**src/rtl/control_fsm.sv**
```systemverilog
// control_fsm -- multi-cycle instruction sequencer for a 16-bit datapath.
//
// Walks each instruction through FETCH -> DECODE -> EXEC/MEM -> WB and drives
// the datapath enables, mux selects and memory strobes for every step. Memory
// waits are bounded by WAIT_MAX cycles; overrunning that bound parks the block
// in FAULT until reset.
//
// Ports
//   clk            system clock, rising edge
//   reset          asynchronous active-low reset
//   instruction    [15:0] word from memory; opcode [15:12], extension [7:4]
//   memReady       memory completion handshake
//   memRead/Write  memory request strobes (mutually exclusive)
//   irS .. pcRegMuxEn  single-bit datapath enables
//   aluControl     [3:0] ALU op: 0 ADD, 1 SUB, 2 AND, 3 OR, 4 XOR, 5 CMP
//   mux4En         [1:0] ALU B operand: 00 register, 01 immediate
//   exMemResultEn  [1:0] write-back source: 00 ALU/shift, 01 memory, 10 move
//   regpcCont      [1:0] address source: 01 PC (fetch), 00 register (data)
//   state          [2:0] current state code; fault sticky fault flag
module control_fsm #(
  parameter int WAIT_MAX = 15
) (
  input  logic        clk,
  input  logic        reset,
  input  logic [15:0] instruction,
  input  logic        memReady,
  output logic        memRead,
  output logic        memWrite,
  output logic        irS,
  output logic        srcRegEn,
  output logic        dstRegEn,
  output logic        immRegEn,
  output logic        resultRegEn,
  output logic        regFileEn,
  output logic        pcRegEn,
  output logic        signEn,
  output logic        shiftALUMuxEn,
  output logic        regImmMuxEn,
  output logic        pcRegMuxEn,
  output logic [3:0]  aluControl,
  output logic [1:0]  mux4En,
  output logic [1:0]  exMemResultEn,
  output logic [1:0]  regpcCont,
  output logic [2:0]  state,
  output logic        fault
);

  localparam int CW = $clog2(WAIT_MAX + 1);

  typedef enum logic [2:0] {
    FETCH  = 3'd0,
    DECODE = 3'd1,
    EXEC   = 3'd2,
    MEM    = 3'd3,
    WB     = 3'd4,
    FAULT  = 3'd5
  } state_t;

  // Everything the later states need to know about the fetched instruction.
  typedef struct packed {
    logic       valid;
    logic       mem;
    logic       stor;
    logic       cmp;
    logic [3:0] alu;
    logic [1:0] mux4;
    logic       sign;
    logic       shift;
    logic       regimm;
    logic [1:0] wbsel;
  } dec_t;

  // Registered control outputs.
  typedef struct packed {
    logic       mem_read;
    logic       mem_write;
    logic       src_en;
    logic       dst_en;
    logic       imm_en;
    logic       result_en;
    logic       regfile_en;
    logic       pc_en;
    logic       sign_en;
    logic       shift_en;
    logic       regimm_en;
    logic [3:0] alu;
    logic [1:0] mux4;
    logic [1:0] exmem;
    logic [1:0] regpc;
    logic       fault;
  } ctl_t;

  function automatic dec_t decode(input logic [3:0] op, input logic [3:0] ext);
    dec_t       d;
    logic [3:0] sel;
    logic [3:0] alu;
    logic       sel_ok;
    d      = '0;
    // R-type selects the ALU op by extension, immediates by opcode; both
    // use the same code points.
    sel    = (op == 4'b0000) ? ext : op;
    sel_ok = 1'b1;
    alu    = 4'd0;
    case (sel)
      4'b0101: alu = 4'd0;
      4'b1001: alu = 4'd1;
      4'b0001: alu = 4'd2;
      4'b0010: alu = 4'd3;
      4'b0011: alu = 4'd4;
      4'b1011: alu = 4'd5;
      default: sel_ok = 1'b0;
    endcase
    case (op)
      4'b0000: begin
        if (ext == 4'b1101) begin
          d.valid = 1'b1;
          d.wbsel = 2'b10;
        end else if (sel_ok) begin
          d.valid = 1'b1;
          d.alu   = alu;
          d.cmp   = (ext == 4'b1011);
        end
      end
      4'b1101: begin
        d.valid = 1'b1;
        d.mux4  = 2'b01;
        d.wbsel = 2'b10;
      end
      4'b1000: begin
        if (ext == 4'b0100) begin
          d.valid = 1'b1;
          d.shift = 1'b1;
        end else if (ext[3:1] == 3'b000) begin
          d.valid  = 1'b1;
          d.shift  = 1'b1;
          d.regimm = 1'b1;
          d.sign   = 1'b1;
        end
      end
      4'b0100: begin
        if (ext == 4'b0000) begin
          d.valid = 1'b1;
          d.mem   = 1'b1;
          d.wbsel = 2'b01;
        end else if (ext == 4'b0100) begin
          d.valid = 1'b1;
          d.mem   = 1'b1;
          d.stor  = 1'b1;
        end
      end
      default: begin
        if (sel_ok) begin
          d.valid = 1'b1;
          d.alu   = alu;
          d.mux4  = 2'b01;
          // Logical immediates are zero-extended.
          d.sign  = !(alu == 4'd2 || alu == 4'd3 || alu == 4'd4);
          d.cmp   = (op == 4'b1011);
        end
      end
    endcase
    return d;
  endfunction

  state_t        state_reg, state_next;
  logic [CW-1:0] cnt_reg, cnt_next;
  dec_t          dec_reg, dec_next, dec_in;
  ctl_t          ctl_reg, ctl_next;
  logic          mem_done;
  logic          wait_expired;
  logic          unused_instr_bits;

  assign dec_in            = decode(instruction[15:12], instruction[7:4]);
  assign unused_instr_bits = ^{instruction[11:8], instruction[3:0]};

  // The first MEM cycle presents the address only; memReady is honoured from
  // the second cycle so a handshake still high from the instruction fetch
  // cannot complete the data access.
  assign mem_done     = (state_reg == MEM) && (cnt_reg != '0) && memReady;
  assign wait_expired = (cnt_reg == CW'(WAIT_MAX - 1));

  always_comb begin
    state_next = state_reg;
    cnt_next   = cnt_reg;
    dec_next   = dec_reg;
    ctl_next   = '0;

    case (state_reg)
      FETCH: begin
        // mem_read low here means the cycle right after reset: the fetch
        // request has not been issued yet, so nothing can complete.
        if (ctl_reg.mem_read) begin
          if (memReady) begin
            state_next = DECODE;
            dec_next   = dec_in;
          end else if (wait_expired) begin
            state_next = FAULT;
          end else begin
            cnt_next = cnt_reg + 1'b1;
          end
        end
      end
      DECODE: begin
        if (!dec_reg.valid)   state_next = FETCH;
        else if (dec_reg.mem) state_next = MEM;
        else                  state_next = EXEC;
      end
      EXEC:    state_next = dec_reg.cmp ? FETCH : WB;
      MEM: begin
        if (mem_done)          state_next = dec_reg.stor ? FETCH : WB;
        else if (wait_expired) state_next = FAULT;
        else                   cnt_next = cnt_reg + 1'b1;
      end
      WB:      state_next = FETCH;
      FAULT:   state_next = FAULT;
      default: state_next = FETCH;
    endcase

    if ((state_next == FETCH || state_next == MEM) && state_next != state_reg)
      cnt_next = '0;

    // Outputs are registered, so they are decoded from the state being entered.
    case (state_next)
      FETCH: begin
        ctl_next.mem_read = 1'b1;
        ctl_next.regpc    = 2'b01;
      end
      DECODE: begin
        ctl_next.src_en = 1'b1;
        ctl_next.dst_en = 1'b1;
        ctl_next.imm_en = 1'b1;
        ctl_next.pc_en  = !dec_next.valid;  // undefined: retire as NOP
      end
      EXEC: begin
        ctl_next.result_en = 1'b1;
        ctl_next.alu       = dec_reg.alu;
        ctl_next.mux4      = dec_reg.mux4;
        ctl_next.sign_en   = dec_reg.sign;
        ctl_next.shift_en  = dec_reg.shift;
        ctl_next.regimm_en = dec_reg.regimm;
        ctl_next.pc_en     = dec_reg.cmp;
      end
      MEM: begin
        ctl_next.mem_read  = !dec_reg.stor;
        ctl_next.mem_write = dec_reg.stor;
        ctl_next.regpc     = 2'b00;
      end
      WB: begin
        ctl_next.regfile_en = 1'b1;
        ctl_next.pc_en      = 1'b1;
        ctl_next.exmem      = dec_reg.wbsel;
      end
      FAULT:   ctl_next.fault = 1'b1;
      default: ctl_next = '0;
    endcase
  end

  always_ff @(posedge clk or negedge reset) begin
    if (!reset) begin
      state_reg <= FETCH;
      cnt_reg   <= '0;
      dec_reg   <= '0;
      ctl_reg   <= '0;
    end else begin
      state_reg <= state_next;
      cnt_reg   <= cnt_next;
      dec_reg   <= dec_next;
      ctl_reg   <= ctl_next;
    end
  end

  // irS and the store-completion pcRegEn qualify on the live handshake; both
  // terms are gated by registers that reset asynchronously.
  assign irS           = (state_reg == FETCH) && ctl_reg.mem_read && memReady;
  assign pcRegEn       = ctl_reg.pc_en || (mem_done && dec_reg.stor);
  assign memRead       = ctl_reg.mem_read;
  assign memWrite      = ctl_reg.mem_write;
  assign srcRegEn      = ctl_reg.src_en;
  assign dstRegEn      = ctl_reg.dst_en;
  assign immRegEn      = ctl_reg.imm_en;
  assign resultRegEn   = ctl_reg.result_en;
  assign regFileEn     = ctl_reg.regfile_en;
  assign signEn        = ctl_reg.sign_en;
  assign shiftALUMuxEn = ctl_reg.shift_en;
  assign regImmMuxEn   = ctl_reg.regimm_en;
  assign pcRegMuxEn    = 1'b0;
  assign aluControl    = ctl_reg.alu;
  assign mux4En        = ctl_reg.mux4;
  assign exMemResultEn = ctl_reg.exmem;
  assign regpcCont     = ctl_reg.regpc;
  assign state         = state_reg;
  assign fault         = ctl_reg.fault;

endmodule

```
**config.mk**
```make
export PLATFORM = ihp-sg13g2
export DESIGN_NAME = control_fsm
export DESIGN_NICKNAME = d
export VERILOG_FILES = /design/src/rtl/control_fsm.sv
export SDC_FILE = /design/constraint.sdc
export NUM_CORES = 1
export LEC_CHECK = 0
export ABC_AREA = 1
export BUFFER_PORTS_ARGS = -buffer_cell sg13g2_buf_2
export CORE_AREA = 18 18 102 139
export DETAILED_ROUTE_END_ITERATION = 10
export DIE_AREA = 0 0 120 157
export GPL_ROUTABILITY_DRIVEN = 0
export MAX_ROUTING_LAYER = Metal4
export PLACE_DENSITY = 0.61
export SLEW_MARGIN = 20
export SYNTH_ARGS = -nofsm -noshare
export SYNTH_HDL_FRONTEND = slang
export SYNTH_SLANG_ARGS = --single-unit
```
**constraint.sdc**
```tcl
create_clock -name clk -period 1.9 [get_ports clk]
set_clock_uncertainty 0.1 [all_clocks]
set_input_delay 0.38 -clock clk [delete_from_list [all_inputs] [get_ports clk]]
set_output_delay 0.38 -clock clk [all_outputs]
set_load 0.03 [all_outputs]
```
== Word-level counts from Yosys, hierarchy flattened ==
Index checks and enable logic that the tools add are counted.
Cells by class
  mux-type cells: 54
  eq/ne operators: 30
  add/subtract/negate cells: 1
  reduce and logical (&&, ||, !) cells: 26
Operators by type and width (number)
  2-to-1 mux 15 bit: 3
  equality test 4 bit, second input constant: 8
  case mux 3 bit (5 select lines): 2
  2-to-1 mux 3 bit: 9
  2-to-1 mux 4 bit: 6
  equality test 4 x 2 -> 1 bit, second input constant: 4
  equality test 4 x 3 -> 1 bit, second input constant: 4
  2-to-1 mux 1 bit: 16
  equality test 3 x 2 -> 1 bit, second input constant: 4
  2-to-1 mux 2 bit: 6
  2-to-1 mux 5 bit: 2
  case mux 5 bit (2 select lines): 1
  equality test 3 bit, second input constant: 3
  logical NOT 3 bit: 3
  2-to-1 mux 9 bit: 1
  OR reduction 3 bit: 3
  logical NOT 4 bit: 2
  2-to-1 mux 8 bit: 1
  case mux 4 bit (2 select lines): 1
  equality test 3 x 1 -> 1 bit, second input constant: 2
  logical AND 1 bit: 6
  != test 3 bit, second input constant: 2
  case mux 2 bit (3 select lines): 1
  OR reduction 6 bit: 1
  other kinds (14): 20
Word-level totals
  bits of input ports: 19
  bits in registers: 44
  logic and storage cells: 139
  output and inout bits: 27

== Depth between registers and ports, before layout ==
Gate-level depths: netlist of run 1.
  word-level depth: 15
  depth in mapped cells: 15

== Worst setup path after synthesis of run 1 ==
Ideal clock, no wire load.
  path type: input-to-reg
  from: input port instruction[12]
  to: register dec_reg[5] (netlist bit)
  data arrival time: 1.230 ns
  library setup time: 0.135 ns
  buffers on the path: 0
  slack: 0.435 ns
  stages: 10
  data required time: 1.665 ns
  cell sequence: nor2_2 -> nand3_1 -> o21ai_1 -> nand2_2 -> o21ai_1 -> nand2_2 -> nor2b_2 -> or2_1 -> nand2_1 -> o21ai_1
Between the ends
  word-level cells in the longest chain between the ends: 7
  elaborated cells on any way between the ends: 16
  those cells by class: eq/ne (9); mux (4); reduce/logical (3)
Ends and longest elaborated chain
  start, declared: line 25  | input logic [15:0] instruction,
  logical NOT 4 bit: line 101, 113
  2-to-1 mux 4 bit: line 101  | sel = (op == 4'b0000) ? ext : op;
  equality test 4 bit (tied with other cells): line 104  | case (sel)
  OR reduction 6 bit (no source line)
  2-to-1 mux 1 bit: line 104
  2-to-1 mux 8 bit: line 152  | if (sel_ok) begin
  case mux 2 bit (2 select lines) *: line 113  | case (op)
  end signal, assigned: line 267  | dec_reg <= dec_next;
  end, declared: line 167  | dec_t dec_reg, dec_next, dec_in;
Every way passes the cells marked *; elsewhere a longest branch is shown, timed or not.
A chain may end at the register's enable or synchronous reset.

== Worst setup path after layout of run 1 ==
  from: register state_reg[0], in the netlist state[0]
  to: output port irS
Between the ends
  word-level cells in the longest chain between the ends: 3
Ends and longest elaborated chain
  start, declared: line 165  | state_t state_reg, state_next;
  start signal, assigned: line 265  | state_reg <= state_next;
  logical NOT 3 bit: line 274  | assign irS = (state_reg == FETCH) && ctl_reg.mem_read && memReady;
  logical AND 1 bit (2 in series): line 274
  end, declared: line 29  | output logic irS,
No other way between the ends.

==> impl_metrics.json, run 1 <==
{
  "status": "finished, final reports clean",
  "yosysSeqAreaShare_pct": 53.7,
  "p_per_area_nw_per_um2": 666,
  "dp_hpwl_um": 4480,
  "synth_top_cell_area_share_pct": 53.7,
  "required_ns": 1.42,
  "dpl_worst_slack_ns": 0.183,
  "hp-class": "reg -> reg",
  "largest_register_ffs": 13,
  "fmax_mhz": 629,
  "cpMaxStageDelayCell": "nor2_1",
  "crit_path_max_fanout": 6,
  "critPathLaunchType": "flop",
  "htreeDepth": 3,
  "final_common_cell": "nand2_1",
  "ys_top_cells_by_area": "dfrbpq_1 (54%), nand2_1 (9.3%), nor2_1 (6.7%), inv_1 (6.0%), o21ai_1 (4.6%)",
  "first_global_vias": 1488,
  "max_stage_delay_ns": 0.24,
  "dp_cells": 265,
  "post_cts_resized": 0,
  "dieArea_um2": 18800,
  "tightest_slew_ns": 0.263,
  "drtPass1Iterations": 4,
  "die_h_um": 157,
  "crit_top_cell": "nor2_1",
  "std_cell_rows": 31,
  "endpoint_kind": "output pin",
  "drcViolationCount": 0,
  "drv_fanout": 0,
  "fin_crit_sh_pct": 83.6,
  "cts_root_buffer": "buf_4",
  "max_slew_margin_pct": 89.5,
  "cts_inserted_buffers": 9,
  "synthCells": 234,
  "crit_chain": "nor2_1 > nand2_1 > nor2_1 > buf_2",
  "die_w_um": 120,
  "ys_types": 25,
  "ioPinCount": 46,
  "critPathBufInv": 1,
  "wl_per_cell_um": 19.9,
  "synth_top_cell_by_area": "dfrbpq_1",
  "cts.sinks": 37,
  "ant_nets": 0,
  "syn_avg_cell_area_um2": 14.4,
  "synth-seq-cells": 37,
  "routed_wl_um": 5530,
  "grt_first_pass_wirelength_um": 8810,
  "drtIter0Drc": 83,
  "clk_latency_ns": 0.22,
  "nWellTaps": 0,
  "port_buffers": 33,
  "peakVddDrop_uv": 4100,
  "r2r_start": "state[0]$_DFF_PN0_",
  "syn_area_um2": 3370,
  "track_usage_pct": 6.01,
  "dr_total_vias": 1480,
  "yosysWarnings": 1,
  "path_class": "reg -> out",
  "power_w": 0.00253,
  "grt_antenna_before_repair": 0,
  "clk_pin_slew_ns": 0.04,
  "start_util_pct": 34.5,
  "startpoint": "state[0]$_DFF_PN0_",
  "gr-total-overflow": 0,
  "vias_per_cell": 5.34,
  "final-setup-viol-count": 0,
  "cts_hold_buf": 0,
  "worst_slack_ns": 0.311,
  "grt_max_degree": 9,
  "tns_ns": 0,
  "cts_tree": "built",
  "postCtsSetupRepairBufs": 0,
  "hold_viol": 0,
  "fin_crit_ns": 1.59,
  "final_cell_mix": "nand2_1 (43), inv_1 (40), dfrbpq_1 (37)",
  "clock_path_buffers": 2,
  "layout.nets": 295,
  "core_um2": 9790,
  "leakage_nw": 382,
  "grt_setup_unrepaired": "no",
  "antenna_cells": 0,
  "finalNonFillerCells": 277,
  "slew_violations": 0,
  "drive_above_1_share_pct": 19.5,
  "nFillCells": 657,
  "cp_top_family": "simple AND/OR/NAND/NOR gates",
  "cap_violations": 0,
  "area_delta_synth_final_pct": 12.8,
  "hold_path.startpoint": "dec_reg[4]$_DFFE_PN0P_",
  "arrival_ns": 1.11
}
-- stage by stage --
stage,utilization (%),hold slack (ns),cell area [µm²]
2_1_floorplan,-,0.153,3390
3_3_place_gp,37.4,0.165,3660
3_5_place_dp,37.4,0.165,3660
4_1_cts,38.9,0.176,3800
5_1_grt,38.9,0.196,3800
6_report,38.9,0.177,3800
-- worst register-to-register path, stage delays in order (launching register included) --
cell	delay (ns)
dfrbpq_1	0.23
nor2_1	0.11
nand2_1	0.12
nor2_1	0.24
buf_1	0.22
buf_1	0.13
o21ai_1	0.06
a221oi_1	0.11
a21o_1	0.10
-- Yosys cell counts --
master / instances
or2_1: 1
a221oi_1: 1
a21o_1: 3
buf_1: 14
nor2b_2: 1
a21oi_1: 5
nor2_1: 31
dfrbpq_1: 37
nor2b_1: 8
nor2_2: 3
nand2_1: 43
nand2_2: 4
inv_1: 37
nand2b_1: 1
nor4_1: 2
nand4_1: 6
o21ai_1: 17
inv_2: 1
nor3_1: 6
tielo: 1
nor3_2: 1
a21oi_2: 1
nand3_1: 7
xnor2_1: 2
buf_2: 1
-- path summary, 6_finish.rpt --
path / endpoint / slack (ns) / cells past startpoint
worst max-delay path: irS / 0.31 / 4
worst min-delay path: signEn$_DFF_PN0_ / 0.18 / 1
worst max register to register: dec_reg[7]$_DFFE_PN0P_ / 0.36 / 8
worst min register to register: signEn$_DFF_PN0_ / 0.18 / 1
max in group asynchronous: dec_reg[5]$_DFFE_PN0P_ / 0.97 / 3
min in group asynchronous: state[2]$_DFF_PN0_ / 0.29 / 1
-- power by group --
| part | total, W | internal (W) | switching [W] |
|---|---|---|---|
| Clock | 0.000346 | 0.000178 | 0.000168 |
| Combinational | 0.000768 | 0.000260 | 0.000509 |
| Sequential | 0.00142 | 0.00135 | 0.0000663 |
| Total | 0.00253 | 0.00179 | 0.000742 |
-- per-layer routing --
layer / vias to the layer above / track usage, % / routed length [µm]
Metal1: 833 / - / -
Metal2: 623 / 11.4 / 3070
Metal3: 24 / 6.46 / 2360
Metal4: 0 / 0 / 97
Metal5: - / - / 0
-- area by class of cell --
| type | instances | area [µm²] | area share (%) |
|---|---|---|---|
| clock buffers | 9 | 131 | 3.43 |
| multi-input cells | 143 | 1230 | 32.4 |
| repair buffers | 43 | 374 | 9.82 |
| flip-flops and latches | 37 | 1810 | 47.6 |
| inverters | 38 | 209 | 5.48 |
| clock inverters | 3 | 16.3 | 0.429 |
| tie cells | 4 | 29.0 | 0.763 |
-- logic make-up (layout without fill, tap and decap cells) --
kind of cell           Yosys count  count (layout)  share of synthesized area, %
AO/OA/AOI/OAI                   27              27                          7.91
XOR/XNOR                         2               2                         0.861
buffers and inverters           53              93                          9.47
flip-flops                      37              37                          53.7
other                            1               4                         0.215
AND/OR/NAND/NOR                114             114                          27.8
Note: power is estimated with default switching activity, not from simulation.
==> run 2: changes to the inputs <==
- clock period: 1.9 -> 1.6 ns (I/O delays scaled with it)
==> run 2 against run 1 <==
  * Worst setup slack worse by 0.23 ns
  * Highest routed layer unchanged
  * Sequential cell count stayed put
  * Critical path type unchanged
  * Sequential share of layout area is 1.0 points lower
  * Power is 21% higher
  * Routed wire length is 0.89% higher
==> impl_metrics.json, run 2 (synthesis results as in run 1) <==
{
  "status": "finished, final reports clean",
  "slew_violations": 0,
  "track_usage_pct": 5.96,
  "multi_input_comb_area_um2": 1240,
  "final_common_cell": "nand2_1",
  "pwr-share-comb_pct": 31.4,
  "drtPass1Iterations": 4,
  "critPathLaunchType": "flop",
  "path_class": "reg -> out",
  "utilization_pct": 39.8,
  "grt_first_pass_wirelength_um": 8770,
  "p_sw_share_pct": 29.5,
  "cp.depth": 5,
  "regToRegSetupSlack_ns": 0.17,
  "p_per_area_nw_per_um2": 787,
  "first_global_vias": 1520,
  "grt_antenna_before_repair": 0,
  "cap_violations": 0,
  "drtIter0Drc": 62,
  "p_sw_w": 0.000906,
  "startpoint": "state[2]$_DFF_PN0_",
  "drv_fanout": 0,
  "tightest_slew_ns": 0.223,
  "gr-total-overflow": 0,
  "core_um2": 9790,
  "port_buffers": 33,
  "peakVddDrop_uv": 4940,
  "place_area_um2": 3710,
  "crit_chain": "nor2_1 > nand2_1 > nor2_2 > buf_4 > buf_2",
  "ioPinCount": 46,
  "dr_total_vias": 1493,
  "cpMaxStageDelayCell": "dfrbpq_1",
  "leakage_nw": 383,
  "grt_use_metal2_pct": 11.0,
  "cts_inserted_buffers": 9,
  "required_ns": 1.18,
  "crit_end": "irS",
  "fin_crit_sh_pct": 94.7,
  "drive_above_1_share_pct": 20.9,
  "max_stage_delay_ns": 0.22,
  "clk_pin_slew_ns": 0.04,
  "metal3_usage_pct": 6.50,
  "final_cell_mix": "nand2_1 (42), inv_1 (40), dfrbpq_1 (34)",
  "pwr-share-clk_pct": 13.4,
  "die_w_um": 120,
  "hold_ws_ns": 0.161,
  "final-setup-viol-count": 0,
  "htreeDepth": 3,
  "wl_per_cell_um": 19.4,
  "drcViolationCount": 0,
  "largest_register_ffs": 13,
  "final_cell_area_um2": 3900,
  "hp-class": "in -> reg",
  "area_delta_synth_final_pct": 15.6,
  "cts_tree": "built",
  "grt_busiest_layer": "Metal2",
  "routed_wl_um": 5580,
  "ant_nets": 0,
  "cts_hold_buf": 0,
  "fin_crit_ns": 1.52,
  "vias_per_cell": 5.20,
  "hold_viol": 0,
  "start_util_pct": 34.5,
  "dieArea_um2": 18800,
  "clk_latency_ns": 0.22,
  "fmax_mhz": 660,
  "clock_path_buffers": 2,
  "cts.sinks": 37,
  "p_int_w": 0.00216,
  "nWellTaps": 0,
  "critPathBufInv": 2,
  "die_h_um": 157,
  "antenna_cells": 0,
  "rr_endpoint": "cnt_reg[3]$_DFFE_PN0P_",
  "r2r_start": "state[2]$_DFF_PN0_",
  "endpoint_kind": "output pin",
  "ff2ff_path_depth": 14,
  "dp_hpwl_um": 4470,
  "crit_path_max_fanout": 8,
  "cp_top_family": "simple AND/OR/NAND/NOR gates",
  "arrival_ns": 1.10,
  "use_metal4_pct": 0.202,
  "p_seq_share_pct": 55.2,
  "regArea_um2": 1820,
  "grt_max_degree": 9,
  "cts_root_buffer": "buf_4",
  "nFillCells": 623,
  "layout.nets": 305,
  "max_slew_margin_pct": 91.1,
  "std_cell_rows": 31
}
==> run 2: cell types whose count changed in the layout (fill, tap and decap cells not counted), moves of 2 or more <==
cell,change
buf_1,+10
nor2_1,-2
dfrbpq_1,-3
nor2_2,+2
dfrbpq_2,+3
==> run 2: worst register-to-register path, stage delays in order (launching register included) <==
cell and delay, ns:
dfrbpq_1 0.22, nor2_1 0.11, nand2_1 0.14, nor2_1 0.08
nor2_1 0.05, nor2_1 0.08, nor2_2 0.07, nand2_1 0.04
nand2_1 0.05, nand2_1 0.05, nand2_2 0.08, nand2_1 0.06
nand2_2 0.07, nand2_1 0.05, nand2_1 0.05
==> run 2: per-layer routing <==
| metal | part of all wire [%] | up-vias | routed length, µm |
|---|---|---|---|
| Metal5 | 0 | - | 0 |
| Metal4 | 2.3 | 0 | 131 |
| Metal3 | 42 | 31 | 2370 |
| Metal2 | 55 | 613 | 3070 |
| Metal1 | - | 849 | - |
==> run 2: stage by stage <==
stage                     total power (W)  std cells  setup TNS, ns  setup slack [ns]
after floorplan                   0.00235        237              0             0.195
after global placement            0.00264        272              0            0.0427
final                             0.00307        287              0            0.0849
after global routing              0.00326        287       -0.00422          -0.00422
after CTS                         0.00307        284              0            0.0695
after detailed placement          0.00265        272              0            0.0262
==> run 2: final cells by class <==
type,count,area share [%]
Sequential cell,37,46.6
Clock buffer,9,3.35
Multi-Input combinational cell,143,31.9
Timing Repair Buffer,53,11.6
Tie cell,4,0.745
Inverter,38,5.35
Clock inverter,3,0.419
==> run 2: timing repair <==
action / 4_1_cts / 5_1_grt
pin swaps: 0 / 1
resized for setup: 1 / 5
setup buffers: 0 / 3
setup endpoints to repair: 1 / 5
==> run 2: worst min-delay path by stage <==
stage	startpoint	endpoint	cells after the start
2_1_floorplan	dec_reg[1]$_DFFE_PN0P_	exMemResultEn[1]$_DFF_PN0_	2
3_3_place_gp	dec_reg[4]$_DFFE_PN0P_	signEn$_DFF_PN0_	1
3_5_place_dp	dec_reg[4]$_DFFE_PN0P_	signEn$_DFF_PN0_	1
4_1_cts	instruction[6]	dec_reg[0]$_DFFE_PN0P_	2
5_1_grt	instruction[6]	dec_reg[0]$_DFFE_PN0P_	2
6_report	instruction[6]	dec_reg[0]$_DFFE_PN0P_	2
==> run 2: power groups by stage <==
stage / clock, W / sequential (W) / combinational, W
floorplan: 0 / 0.00176 / 0.000589
global placement: 0 / 0.00170 / 0.000941
detailed placement: 0 / 0.00170 / 0.000946
CTS: 0.000427 / 0.00169 / 0.000954
global route: 0.000464 / 0.00172 / 0.00108
finish: 0.000411 / 0.00169 / 0.000964
==> run 3: changes to the inputs <==
- CORE_AREA: 18 18 102 139 -> 18 18 109 148
- DIE_AREA: 0 0 120 157 -> 0 0 127 166
- PLACE_DENSITY: 0.61 -> 0.55
==> run 3 against run 2 <==
  * First-iteration DRC count fell by 23%
  * Highest routed layer unchanged
  * Sequential power barely moved
  * Combinational power about the same
  * Sequential share of layout area increased by 0.25 points
  * Largest power group unchanged
  * Sequential cell count did not move
  * Utilization decreased by 6.5 points
  * Register-to-register slack worse by 0.06 ns
==> impl_metrics.json, run 3 (synthesis results as in run 1) <==
{
  "status": "finished, final reports clean",
  "dr_total_vias": 1545,
  "hold_viol": 0,
  "clock_path_buffers": 2,
  "vias_per_cell": 5.44,
  "tns_ns": 0,
  "crit_top_cell": "nand2_1",
  "path_class": "reg -> reg",
  "p_per_area_nw_per_um2": 795,
  "max_stage_delay_ns": 0.24,
  "drcViolationCount": 0,
  "largest_register_ffs": 13,
  "nFillCells": 788,
  "cpMaxStageDelayCell": "dfrbpq_1",
  "cap_violations": 0,
  "clk_pin_slew_ns": 0.04,
  "hp-class": "in -> reg",
  "grt_max_degree": 9,
  "ant_nets": 0,
  "layout.nets": 302,
  "core_um2": 11700,
  "dpl_worst_slack_ns": 0.0271,
  "regArea_um2": 1820,
  "drv_fanout": 0,
  "cts_root_buffer": "buf_4",
  "drtIter0Drc": 48,
  "area_delta_synth_final_pct": 15.2,
  "cts_inserted_buffers": 9,
  "antenna_cells": 0,
  "std_cell_rows": 34,
  "required_ns": 1.61,
  "nWellTaps": 0,
  "leakage_nw": 496,
  "max_slew_margin_pct": 90.1,
  "final-setup-viol-count": 0,
  "clk_latency_ns": 0.23,
  "fin_crit_sh_pct": 92.9,
  "dp_hpwl_um": 4730,
  "wl_per_cell_um": 21.6,
  "fin_crit_ns": 1.49,
  "highest_layer": "Metal4",
  "cts_hold_buf": 0,
  "arrival_ns": 1.49,
  "crit_chain": "nand2_1 > nor3_2 > nor2_1 > nor2_1 > nor2_2 > inv_1 > nand2_1 > nand2_1 > nand2_2 > nand2_1 > nand2_2 > nand2_1 > nand2_1",
  "endpoint_kind": "flop",
  "critPathLaunchType": "flop",
  "wl_metal2_um": 3610,
  "track_usage_pct": 5.71,
  "crit_path_max_fanout": 5,
  "cts.sinks": 37,
  "routed_wl_um": 6130,
  "port_buffers": 33,
  "grt_first_pass_wirelength_um": 9410,
  "wl_metal3_um": 2470,
  "first_global_vias": 1529,
  "peakVddDrop_uv": 9380,
  "start_util_pct": 28.9,
  "htreeDepth": 3,
  "multi_input_comb_area_um2": 1260,
  "dieArea_um2": 21100,
  "gr-total-overflow": 0,
  "wl_metal4_um": 54,
  "ioPinCount": 46,
  "tightest_slew_ns": 0.248,
  "worst_slack_ns": 0.113,
  "utilization_pct": 33.3,
  "grt_antenna_before_repair": 0,
  "slew_violations": 0,
  "fmax_mhz": 672,
  "final_cell_mix": "inv_1 (40), nand2_1 (40), buf_2 (34)",
  "cts_tree": "built",
  "die_w_um": 127,
  "die_h_um": 166,
  "drive_above_1_share_pct": 22.9,
  "hold_ws_ns": 0.156,
  "drtPass1Iterations": 4
}
[run 3: layout make-up]
type                       count  share of cell area [%]
clock buffer                   9                    3.36
sequential                    37                    46.9
multi-input combinational    143                    32.3
timing repair buffer          50                    10.9
inverter                      38                    5.37
clock inverter                 3                   0.420
tie                            4                   0.747
[run 3: timing repair]
action	CTS	global route
setup buffers	0	3
setup endpoints to repair	1	6
gates resized for setup	1	10
endpoints found under the hold margin	0	0
pin swaps	0	2
[run 3: path summary, 6_finish.rpt]
check                                  startpoint                 endpoint  slack (ns)  cells after the start
max in group asynchronous                   reset   cnt_reg[2]$_DFFE_PN0P_        0.88                      2
hold reg to reg            dec_reg[7]$_DFFE_PN0P_  aluControl[0]$_DFF_PN0_        0.18                      1
hold / removal                     instruction[6]   dec_reg[0]$_DFFE_PN0P_        0.16                      2
min in group asynchronous                   reset       memWrite$_DFF_PN0_        0.21                      1
setup reg to reg           cnt_reg[2]$_DFFE_PN0P_   cnt_reg[3]$_DFFE_PN0P_        0.11                     13
setup / recovery           cnt_reg[2]$_DFFE_PN0P_   cnt_reg[3]$_DFFE_PN0P_        0.11                     13
[run 3: per-stage QoR]
step	cells	instance area (µm²)	power (W)
after floorplan	237	3390	0.00235
after global placement	269	3690	0.00265
after detailed placement	269	3690	0.00265
after CTS	281	3840	0.00309
after global routing	284	3890	0.00328
final	284	3890	0.00309
[run 3: worst max-delay path, delay by kind of cell (launching register included)]
| family | cells | cell delay, ns |
|---|---|---|
| flops | 1 | 0.24 |
| simple gates | 12 | 0.97 |
| buf+inv | 1 | 0.07 |
[run 3: power breakdown]
group	switching, W	internal (W)
Sequential	0.0000845	0.00162
Combinational	0.000633	0.000328
Clock	0.000218	0.000212
Total	0.000935	0.00215
[run 3: metal layers]
metal | track usage [%] | up-vias
Metal5 | - | -
Metal1 | - | 845
Metal3 | 5.70 | 14
Metal4 | 0 | 0
Metal2 | 11.4 | 686
